==> config.mk <==
export PLATFORM = asap7
export DESIGN_NAME = sat_counter
export DESIGN_NICKNAME = d
export VERILOG_FILES = /design/src/rtl/vector_checker_pkg.sv /design/src/rtl/sat_counter.sv
export SDC_FILE = /design/constraint.sdc
export NUM_CORES = 1
export LEC_CHECK = 0
export ABC_AREA = 1
export BUFFER_PORTS_ARGS = -buffer_cell BUFx2_ASAP7_75t_R
export CAP_MARGIN = 20
export CORE_MARGIN = 1.5
export CORE_UTILIZATION = 55
export CORNER = TC
export CTS_BUF_LIST = BUFx16f_ASAP7_75t_R
export DETAILED_ROUTE_END_ITERATION = 12
export PLACE_DENSITY = 0.84
export SLEW_MARGIN = 10
export SYNTH_ARGS = -nofsm -noshare
export SYNTH_HDL_FRONTEND = slang
export SYNTH_SLANG_ARGS = --single-unit
export TNS_END_PERCENT = 50
==> constraint.sdc <==
# times in ps, capacitances in fF
create_clock -name clk -period 420 [get_ports clk]
set_input_delay 42 -clock clk [delete_from_list [all_inputs] [get_ports clk]]
set_output_delay 42 -clock clk [all_outputs]
set_load 2 [all_outputs]
==> src/rtl/vector_checker_pkg.sv <==
// Shared types and helpers for the vector_checker response checker.
package vector_checker_pkg;

  typedef enum logic [1:0] {
    IDLE = 2'd0,
    RUN  = 2'd1,
    DONE = 2'd2
  } state_e;

  // Increment that sticks at max_value instead of wrapping.
  function automatic logic [63:0] sat_inc(input logic [63:0] value,
                                          input logic [63:0] max_value);
    return (value == max_value) ? value : value + 64'd1;
  endfunction

endpackage

==> src/rtl/sat_counter.sv <==
// Saturating up-counter with synchronous clear; clear takes priority over increment.
module sat_counter
  import vector_checker_pkg::*;
#(
  parameter int unsigned CNT_WIDTH = 32
) (
  input  logic                 clk,
  input  logic                 rst_n,
  input  logic                 clr,
  input  logic                 inc,
  output logic [CNT_WIDTH-1:0] count
);

  localparam logic [63:0] MaxValue = 64'({CNT_WIDTH{1'b1}});

  logic [CNT_WIDTH-1:0] count_d, count_q;

  always_comb begin
    count_d = count_q;
    if (clr) begin
      count_d = '0;
    end else if (inc) begin
      count_d = CNT_WIDTH'(sat_inc(64'(count_q), MaxValue));
    end
  end

  always_ff @(posedge clk or negedge rst_n) begin
    if (!rst_n) begin
      count_q <= '0;
    end else begin
      count_q <= count_d;
    end
  end

  assign count = count_q;

endmodule

Yosys cells after proc, flatten, opt, wreduce, memory -nomap -nowiden --
Cells that the tools add are included. Widths: inputs -> output; s select.
Word-level totals: word-level logic and storage cells 9, bits in registers 32, output and inout port bits 32, input port bits 4
Cells by class: equality and inequality tests 2, $add $sub $neg 1, reductions and logical operators 2, mux-type cells 3
Operators by type and width (number):
- $mux 32 | 3
- $add 32x1->32 const B | 1
- $eq 32x32->1 const B | 1
- $ne 2x2->1 const B | 1
- $reduce_and 2->1 | 1
- $reduce_bool 2->1 | 1

Depth between registers and ports, before layout --
Gate-level depths: netlist (run 1).
depth after elaboration 4, gate-level depth with buffers 10, mapped depth without buffers 8

Worst setup path before layout (run 1) --
No wires, ideal clock.
path kind reg2reg, start point register count_q[0] (netlist: count[0]), end point register count_q[19] (netlist: count[19]), stages on the path, launching flop included 10, required time 394.8 ps, arrival 308.2 ps, setup time 25.2 ps, setup slack 86.6 ps, buffers on the path 1, clock period less this slack 333.4 ps, cells stage by stage DFFASRHQNx1 NOR2x2 NAND2x2 NOR2x2 NAND2x2 OAI21x1 NAND2x2 INVx3 BUFx4f OAI21x1
On the way: cells in the longest elaborated chain, start to end 4, elaborated cells on any way between the ends 7, those cells by class 1 x add/sub; 2 x eq/ne; 3 x mux; 1 x reduce/logical
Ends and longest elaborated chain:
- start, declared | RTL line sat_counter.sv:16 | logic [CNT_WIDTH-1:0] count_d, count_q;
- start signal, assigned | RTL line sat_counter.sv:31 | count_q <= count_d;
- $add 32x1->32 | RTL line vector_checker_pkg.sv:13 | return (value == max_value) ? value : value + 64'd1;
- $mux 32 | RTL line vector_checker_pkg.sv:13
- $mux 32 | RTL line sat_counter.sv:22 | end else if (inc) begin
- $mux 32 | RTL line sat_counter.sv:20 | if (clr) begin
Parallel ways exist; a longest one is shown, timed or not. The select of a mux whose other input is x is not followed. A chain may end at the register's enable or synchronous reset.

Worst setup path in the final report (run 1) --
start point register count_q[4] (netlist: count[4]), end point register count_q[8] (netlist: count[8])
Same word-level chain as after synthesis.

==> results.cfg, run 1 <==
[detailed_routing]
routed_via_density = 6.434
wirelength_um = 833
post_drt_wl_per_cell_um = 1.791
remaining_drc_errors = 0
via_count = 2992
drt_iter0_drc = 55
ant_nets = 0
drtPass1Iterations = 4

[synth]
netlist_area_um2 = 41.58
ys_types = 23
ys_seq_area_frac = 0.2917
ys_seq_elements = 32
syn_inst = 340
synthAdderAreaFrac = 0
synth_comb_area_leader = simple AND/OR/NAND/NOR gates
synth_compound_area_frac = 0.1715
yosysWarnings = 1
avgSynthCellArea_um2 = 0.1223
synth_xor_area_frac = 0.01543
synth-simple-area-share = 0.4435

[critical_path]
reg2reg_to = count[8]$_DFFE_PN0P_
r2r_setup_slack_ps = 45
start_kind = flop
cp_max_fo = 22
crit_path_cell_trace = NOR2x1 > NAND2x1 > NOR2x2 > NAND2x2 > OAI21x1 > NAND2x2 > INVx3 > OAI21x1
critPathSlowestCell = DFFASRHQNx1
r2r_cells = 8
crit_path_end_kind = flop
arrival_ps = 391
reg2reg_from = count[4]$_DFFE_PN0P_
critPathMaxStageDelay_ps = 84
critPathKind = flop to flop
required_ps = 436
path_buf_inv = 1
cp_top_family = simple AND/OR/NAND/NOR gates

[clock_network]
ctsRootBufferMaster = BUFx16f
cts_max_path_buffers = 2
clock-sinks = 32
cts_tree = built
cts_resized = 0
path_clk_slew_ps = 10
numCtsBuffers = 5
postCtsHoldBufs = 0
clk_latency_ps = 40
cts_setup_buffers = 0
h-tree-depth = 2

[timing]
hold_viol_final = 0
fin_worst_hold_slack_ps = 27.33
slew_viol_final = 0
slew_headroom = 0.5549
worst_pin_slew_ps = 142.4
setup_violations = 0
skew_ps = 2.476
fin_crit_sh = 0.8920
max_freq_mhz = 2669
layout_setup_ws_ps = 45.35
finalSetupTns_ps = 0
rsz0062_at_grt = no
finalCriticalPeriod_ps = 374.7

[floorplan]
boundaryPins = 36
die_w_um = 11.70
rows = 31
dieHeight_um = 11.70
initial_utilization = 0.5750
fp.coreArea_um2 = 72.32
dieArea_um2 = 136.8

[global_routing]
grt_max_degree = 47
grt_use_total = 0.07709
gr-total-overflow = 0
grt_pass1_vias = 2942
grt_pass1_wl_mm = 1.396

[power]
vdd_drop_max_v = 0.002730
total_power_w = 0.0002143
switchingPower_w = 0.00006644
power_density_nw_per_um2 = 4433
p_leak_nw = 34.73
internal_power_w = 0.0001478
power_frac_seq = 0.279
switching_share = 0.3100
clockPowerShare = 0.589
p_comb_frac = 0.132

[cells_and_area]
largest_reg_flops = 32
area_growth_pct = 16.27
drive_gt1_frac = 0.1811
fin_nets = 406
final_core_util = 0.6685
diodes = 0

[placement]
place_ws_ps = 52.89
gp_congestion = 0.5780
place_hpwl_um = 631.9
io_buffers = 35

[min_path]
hp-class = primary input to async pin

[run]
max_cap_violations = 0

[status]
outcome = complete, no violations
## kinds of logic (layout without fill, tap and decap cells)
| family | after synthesis | count (layout) |
|---|---|---|
| and+or+nand+nor | 180 | 180 |
| AOI/OAI and AO/OA | 62 | 62 |
| buffers and inverters | 61 | 93 |
| DFF | 32 | 32 |
| xor gates and xnor gates | 4 | 4 |
| other | 1 | 32 |
## area by class of cell
type                            instances  area [um^2]
Timing Repair Buffer                   37        2.843
Sequential cell                        32        12.13
Tie cell                               32        1.400
Fill cell                             418        23.97
Clock inverter                          3       0.1895
Clock buffer                            5        1.604
Inverter                               48        2.158
Multi-Input combinational cell        246        26.21
Tap cell                               62        1.808
## layer usage
| layer | vias to the layer above | track usage | wire, um |
|---|---|---|---|
| M1 | 1153 | - | - |
| M2 | 1685 | 0.1687 | 310 |
| M3 | 134 | 0.1615 | 429 |
| M4 | 20 | 0.02659 | 73 |
| M5 | 0 | 0.01628 | 19 |
| M6 | 0 | 0 | 0 |
| M7 | - | 0 | 0 |
## power by group through the flow
| stage | combinational (W) | sequential, W | clock (W) |
|---|---|---|---|
| after floorplan | 0.0000234 | 0.0000596 | 0 |
| after global placement | 0.0000282 | 0.0000607 | 0 |
| after detailed placement | 0.0000285 | 0.0000607 | 0 |
| after CTS | 0.0000285 | 0.0000598 | 0.000127 |
| after global routing | 0.0000301 | 0.0000600 | 0.000130 |
| final | 0.0000284 | 0.0000598 | 0.000126 |
## cells in the final DEF, fill, tap and decap left out, types with 2 or more instances in the layout
cell	n
NAND3x1	32
BUFx16f	5
OA21x2	5
AOI21x1	12
OR3x1	5
DFFASRHQNx1	32
OR2x2	2
INVx2	4
BUFx2	35
XOR2x2	4
TIEHIx1	32
BUFx6f	2
NOR2x1	57
OAI21x1	44
INVx1	45
NAND2x1	65
AND3x1	4
INVx3	2
NOR2x2	2
NAND2x2	3
AND2x2	9
## synth_stat cells
library cell  count  area (um^2)
AND2x2            9       0.7873
OR3x1             5       0.4374
OA21x2            5       0.5103
BUFx2            10       0.7290
NAND3x1          32        5.132
XOR2x2            4       0.6415
INVx3             1      0.07290
DFFASRHQNx1      32        12.13
BUFx3             1      0.08748
AOI21x1          12        1.400
AND3x1            4       0.3499
NAND2x2           3       0.4374
NOR2x2            2       0.2916
AO21x1            1      0.08748
INVx1            46        2.012
NAND2x1          65        5.686
NOR2x1           57        4.986
BUFx4f            2       0.2333
NOR3x1            1       0.1604
INVx2             1      0.05832
OAI21x1          44        5.132
TIEHIx1           1      0.04374
OR2x2             2       0.1750
## per-stage QoR
step / instance area (um^2) / cells
after floorplan: 42.94 / 371
after global placement: 46.55 / 457
after detailed placement: 46.55 / 457
after CTS: 48.35 / 465
after global routing: 48.35 / 465
final: 48.35 / 465
## worst register-to-register path, delay by kind of cell, from the launching register on
kind	cells	stage delay (ps)
AO/OA/AOI/OAI	2	58
flip-flops	1	84
AND/OR/NAND/NOR	5	162
buffers and inverters	1	47
## how the worst max path moves through the flow
stage | start | endpoint | slack [ps] | depth (start not counted)
2_1_floorplan | count[0]$_DFFE_PN0P_ | count[19]$_DFFE_PN0P_ | 87 | 9
3_3_place_gp | count[0]$_DFFE_PN0P_ | count[2]$_DFFE_PN0P_ | 64 | 9
3_5_place_dp | count[4]$_DFFE_PN0P_ | count[8]$_DFFE_PN0P_ | 53 | 8
4_1_cts | count[4]$_DFFE_PN0P_ | count[8]$_DFFE_PN0P_ | 51 | 8
5_1_grt | count[4]$_DFFE_PN0P_ | count[8]$_DFFE_PN0P_ | 31 | 8
6_report | count[4]$_DFFE_PN0P_ | count[8]$_DFFE_PN0P_ | 45 | 8
Power figures use the tool's default switching activity.
==> run 2, diff against run 1 <==
- CORE_ASPECT_RATIO: default -> 0.5
- CORE_UTILIZATION: 55 -> 60
- PLACE_DENSITY: 0.84 -> 0.9
==> results.cfg, run 2 (synthesized netlist as in run 1, its figures left out) <==
[critical_path]
arrival_ps = 386
critPathKind = flop to flop
required_ps = 436
reg2reg_from = count[4]$_DFFE_PN0P_
crit_path_end_kind = flop
r2r_cells = 8
r2r_setup_slack_ps = 50
cp_max_fo = 22
reg2reg_to = count[1]$_DFFE_PN0P_
start_kind = flop

[cells_and_area]
drive_gt1_frac = 0.1811
final_common_cell = NAND2x1
stdcell_area_um2 = 47.75
final_cell_mix = NAND2x1, NOR2x1, INVx1
largest_reg_flops = 32
area_growth_pct = 14.83
diodes = 0
fin_nets = 406

[detailed_routing]
via_count = 3101
remaining_drc_errors = 0
ant_nets = 0
drt_iter0_drc = 54
wirelength_um = 881
routed_via_density = 6.969
drtPass1Iterations = 4
post_drt_wl_per_cell_um = 1.980

[timing]
worst_pin_slew_ps = 142.9
fin_crit_sh = 0.8817
finalCriticalPeriod_ps = 370.3
slew_viol_final = 0
skew_ps = 2.503
setup_violations = 0
rsz0062_at_grt = no
slew_headroom = 0.5536
finalSetupTns_ps = 0
hold_viol_final = 0
max_freq_mhz = 2701

[clock_network]
numCtsBuffers = 5
cts_max_path_buffers = 2
path_clk_slew_ps = 10
cts_tree = built
h-tree-depth = 2
cts_setup_buffers = 0
clk_latency_ps = 40
postCtsHoldBufs = 0
clock-sinks = 32
cts_resized = 0
ctsRootBufferMaster = BUFx16f

[floorplan]
initial_utilization = 0.6258
dieArea_um2 = 131.3
die_w_um = 14.77
boundaryPins = 36
dieHeight_um = 8.887
rows = 21
fp.coreArea_um2 = 66.44

[run]
max_cap_violations = 0

[global_routing]
grt_use_total = 0.08424
grt_pass1_wl_mm = 1.428
grt_max_degree = 47
grt_pass1_vias = 2866
gr-total-overflow = 0

[placement]
io_buffers = 35
place_hpwl_um = 646.2
gp_congestion = 0.5525
dpl_cell_area_um2 = 45.97

[power]
power_density_nw_per_um2 = 4460
p_leak_nw = 34.70
vdd_drop_max_v = 0.002729

[status]
outcome = complete, no violations

[min_path]
hp-class = primary input to async pin
-- run 2: cell count changes in the layout (fill, tap and decap cells not counted) --
cell and change:
INVx2 +1, INVx3 -1
-- run 2: cell type report --
| class | instances | area (um^2) |
|---|---|---|
| tie cells | 32 | 1.400 |
| fillers | 312 | 18.69 |
| repair buffers | 37 | 2.843 |
| well taps | 42 | 1.225 |
| clock buffers | 5 | 1.604 |
| clock inverters | 3 | 0.1750 |
| flip-flops and latches | 32 | 12.13 |
| inverters | 48 | 2.158 |
| multi-input cells | 246 | 26.21 |
-- run 2: layer usage --
| layer | part of all wire | vias up | GRT usage | wire length [um] |
|---|---|---|---|---|
| M1 | - | 1153 | - | - |
| M2 | 0.36 | 1672 | 0.1924 | 314 |
| M3 | 0.50 | 240 | 0.1773 | 437 |
| M4 | 0.12 | 36 | 0.02200 | 106 |
| M5 | 0.025 | 0 | 0.01590 | 22 |
| M6 | 0 | 0 | 0 | 0 |
| M7 | 0 | - | 0 | 0 |
-- run 2: worst max path at each step --
stage                              start               endpoint  slack, ps  depth (start not counted)
floorplan           count[0]$_DFFE_PN0P_  count[19]$_DFFE_PN0P_         87                          9
global placement    count[4]$_DFFE_PN0P_  count[26]$_DFFE_PN0P_         65                          8
detailed placement  count[0]$_DFFE_PN0P_  count[20]$_DFFE_PN0P_         55                          8
CTS                 count[0]$_DFFE_PN0P_  count[14]$_DFFE_PN0P_         53                          8
global route        count[4]$_DFFE_PN0P_   count[1]$_DFFE_PN0P_         38                          8
finish              count[4]$_DFFE_PN0P_   count[1]$_DFFE_PN0P_         50                          8
-- run 2: power by group --
part | switching (W) | internal [W] | leakage (nW) | total [W]
logic | 0.0000203 | 0.00000811 | 27.3 | 0.0000284
registers | 0.00000410 | 0.0000556 | 4.66 | 0.0000597
clock network | 0.0000410 | 0.0000837 | 2.71 | 0.000125
total | 0.0000654 | 0.000147 | 34.7 | 0.000213
-- run 2: through the flow --
step | total power [W] | std cells | worst slack, ps | hold slack, ps | utilization
2_1_floorplan | 0.00008306 | 371 | 86.56 | 20.84 | -
3_3_place_gp | 0.00008852 | 437 | 65.11 | 65.66 | 0.6919
3_5_place_dp | 0.00008893 | 437 | 54.57 | 63.47 | 0.6919
4_1_cts | 0.0002135 | 445 | 52.97 | 29.25 | 0.7187
5_1_grt | 0.0002181 | 445 | 37.88 | 29.95 | 0.7187
6_report | 0.0002130 | 445 | 49.70 | 26.65 | 0.7187
-- run 2: critical path, cell delays in order (launching register included) --
cell         delay, ps
DFFASRHQNx1         83
NOR2x1              36
NAND2x1             28
NOR2x2              26
NAND2x2             35
OAI21x1             24
NAND2x2             32
INVx3               48
OAI21x1             28
==> run 3, diff against run 2 <==
- ABC_AREA: 1 -> default
- CORE_UTILIZATION: 60 -> 56
- PLACE_DENSITY: 0.9 -> 0.88
==> results.cfg, run 3 <==
[status]
outcome = complete, no violations

[floorplan]
dieArea_um2 = 101.1
die_w_um = 12.80
fp.coreArea_um2 = 44.86
initial_utilization = 0.5993
rows = 17
boundaryPins = 36
dieHeight_um = 7.899

[synth]
ys_seq_area_frac = 0.4512
synthTopCellsByArea = DFFASRHQNx1, OR4x1, INVx1, OA211x2, AOI211x1
synthAdderAreaFrac = 0
ys_types = 27
netlist_area_um2 = 26.89
syn_inst = 189
async_flop_share = 1.000
synth_ff_type = DFFASRHQNx1
synth_top_area_share = 0.4512
yosysWarnings = 1
synth_xor_area_frac = 0.005965
synth-simple-area-share = 0.2326
ys_seq_elements = 32
synth_commonest_cells = INVx1, DFFASRHQNx1, OR4x1
yosysTopAreaCell = DFFASRHQNx1
synth_compound_area_frac = 0.2196
avgSynthCellArea_um2 = 0.1423
yosysMostFrequentCell = INVx1
synth_comb_area_leader = simple AND/OR/NAND/NOR gates

[power]
switchingPower_w = 0.00004980
vdd_drop_max_v = 0.002655
p_comb_frac = 0.063
switching_share = 0.2669
p_leak_nw = 24.14
power_density_nw_per_um2 = 5675
internal_power_w = 0.0001368
power_frac_seq = 0.275
clockPowerShare = 0.662

[clock_network]
path_clk_slew_ps = 10
cts_max_path_buffers = 2
numCtsBuffers = 5
clock-sinks = 32
postCtsHoldBufs = 0
h-tree-depth = 2
cts_tree = built
ctsRootBufferMaster = BUFx16f
clk_latency_ps = 40
cts_resized = 0
cts_setup_buffers = 0

[critical_path]
r2r_setup_slack_ps = 79
reg2reg_from = count[0]$_DFFE_PN0P_
cp_max_fo = 25
critPathKind = flop to flop
r2r_cells = 5
cp-startpoint = count[0]$_DFFE_PN0P_
arrival_ps = 361
worstSetupEndpoint = count[30]$_DFFE_PN0P_
required_ps = 440
start_kind = flop
crit_path_end_kind = flop
reg2reg_to = count[30]$_DFFE_PN0P_

[cells_and_area]
final_common_cell = INVx1
diodes = 0
final_core_util = 0.7329
final_cell_mix = INVx1, BUFx2, DFFASRHQNx1, TIEHIx1, OR4x1
drive_gt1_frac = 0.2784
fillers = 212
area_growth_pct = 22.29
finalNonFillerCells = 289
largest_reg_flops = 32
fin_nets = 258

[detailed_routing]
drtPass1Iterations = 4
route.m4.wl_um = 66
ant_nets = 0
via_count = 2060
routed_via_density = 7.128
route.m3.wl_um = 269
wl_m2_um = 212
remaining_drc_errors = 0
post_drt_wl_per_cell_um = 1.952
drt_iter0_drc = 59
wirelength_um = 564

[timing]
skew_ps = 2.268
hold_viol_final = 0
finalSetupTns_ps = 0
fin_crit_sh = 0.8126
layout_setup_ws_ps = 78.70
max_freq_mhz = 2930
slew_headroom = 0.5697
finalCriticalPeriod_ps = 341.3
setup_violations = 0
rsz0062_at_grt = no
slew_viol_final = 0
worst_pin_slew_ps = 137.7

[global_routing]
grt_max_degree = 33
grt_pass1_vias = 1933
grt_use_total = 0.06980
gr-total-overflow = 0
grt_pass1_wl_um = 915

[run]
max_cap_violations = 0

[placement]
place_hpwl_um = 416.4
gp_congestion = 0.5415
place_ws_ps = 80.19
dp_cells = 281
io_buffers = 35

[min_path]
hp-class = primary input to async pin
-- run 3: changes by cell type in the layout (fill, tap and decap cells not counted), moves of 5 or more --
cell and change:
NAND2x1 -64, AND2x2 -7, OAI21x1 -37, OR4x1 +19, AOI21x1 -9, AO21x1 +5, NAND3x1 -32, INVx1 -6
OR3x1 +10, OA211x2 +13, NOR2x1 -52, AOI211x1 +8
-- run 3: power groups by stage --
stage	logic [W]	registers [W]	clock network, W
2_1_floorplan	0.00000901	0.0000520	0
3_3_place_gp	0.0000115	0.0000520	0
3_5_place_dp	0.0000117	0.0000521	0
4_1_cts	0.0000117	0.0000513	0.000124
5_1_grt	0.0000125	0.0000513	0.000127
6_report	0.0000118	0.0000513	0.000124
-- run 3: cell families (layout without fill, tap and decap cells) --
| family | count (synthesis) | count (layout) |
|---|---|---|
| xor gates and xnor gates | 1 | 1 |
| other | 1 | 32 |
| AOI/OAI and AO/OA | 44 | 44 |
| buffers and inverters | 47 | 82 |
| and+or+nand+nor | 64 | 64 |
| DFF | 32 | 32 |
-- run 3: cell type report --
class | count | area [um^2] | share of cell area
clock buffer | 5 | 1.604 | 0.04878
clock inverter | 3 | 0.1750 | 0.005322
inverter | 39 | 1.706 | 0.05188
multi-input combinational | 109 | 12.32 | 0.3747
sequential | 32 | 12.13 | 0.3690
tap | 34 | 0.9914 | 0.03016
tie | 32 | 1.400 | 0.04257
timing repair buffer | 35 | 2.552 | 0.07761
-- run 3: metal layers --
| metal | GRT usage | vias to the layer above | part of all wire |
|---|---|---|---|
| M1 | - | 767 | - |
| M2 | 0.1523 | 1112 | 0.38 |
| M3 | 0.1435 | 153 | 0.48 |
| M4 | 0.02811 | 28 | 0.12 |
| M5 | 0.01472 | 0 | 0.028 |
| M6 | 0 | 0 | 0 |
| M7 | 0 | - | 0 |
-- run 3: stage by stage --
stage | hold WS, ps | instance area [um^2] | power (W)
3_3_place_gp | 63.11 | 31.10 | 0.00006358
3_5_place_dp | 65.14 | 31.10 | 0.00006379
2_1_floorplan | 20.84 | 28.24 | 0.00006099
5_1_grt | 28.18 | 32.88 | 0.0001912
4_1_cts | 27.41 | 32.88 | 0.0001867
6_report | 25.05 | 32.88 | 0.0001866
-- run 3: worst min-delay path by stage --
| stage | from | endpoint | cells past startpoint |
|---|---|---|---|
| after global placement | count[31]$_DFFE_PN0P_ | count[31]$_DFFE_PN0P_ | 1 |
| after global routing | rst_n | count[21]$_DFFE_PN0P_ | 1 |
| after floorplan | rst_n | count[0]$_DFFE_PN0P_ | 0 |
| after detailed placement | count[31]$_DFFE_PN0P_ | count[31]$_DFFE_PN0P_ | 1 |
| after CTS | rst_n | count[21]$_DFFE_PN0P_ | 1 |
| final | rst_n | count[21]$_DFFE_PN0P_ | 1 |
-- run 3: critical path, stage by stage, from the launching register on --
cell and delay, ps:
DFFASRHQNx1 79, OR4x2 65, NOR3x1 32, AO31x2 71
OR5x1 47, AND3x1 27
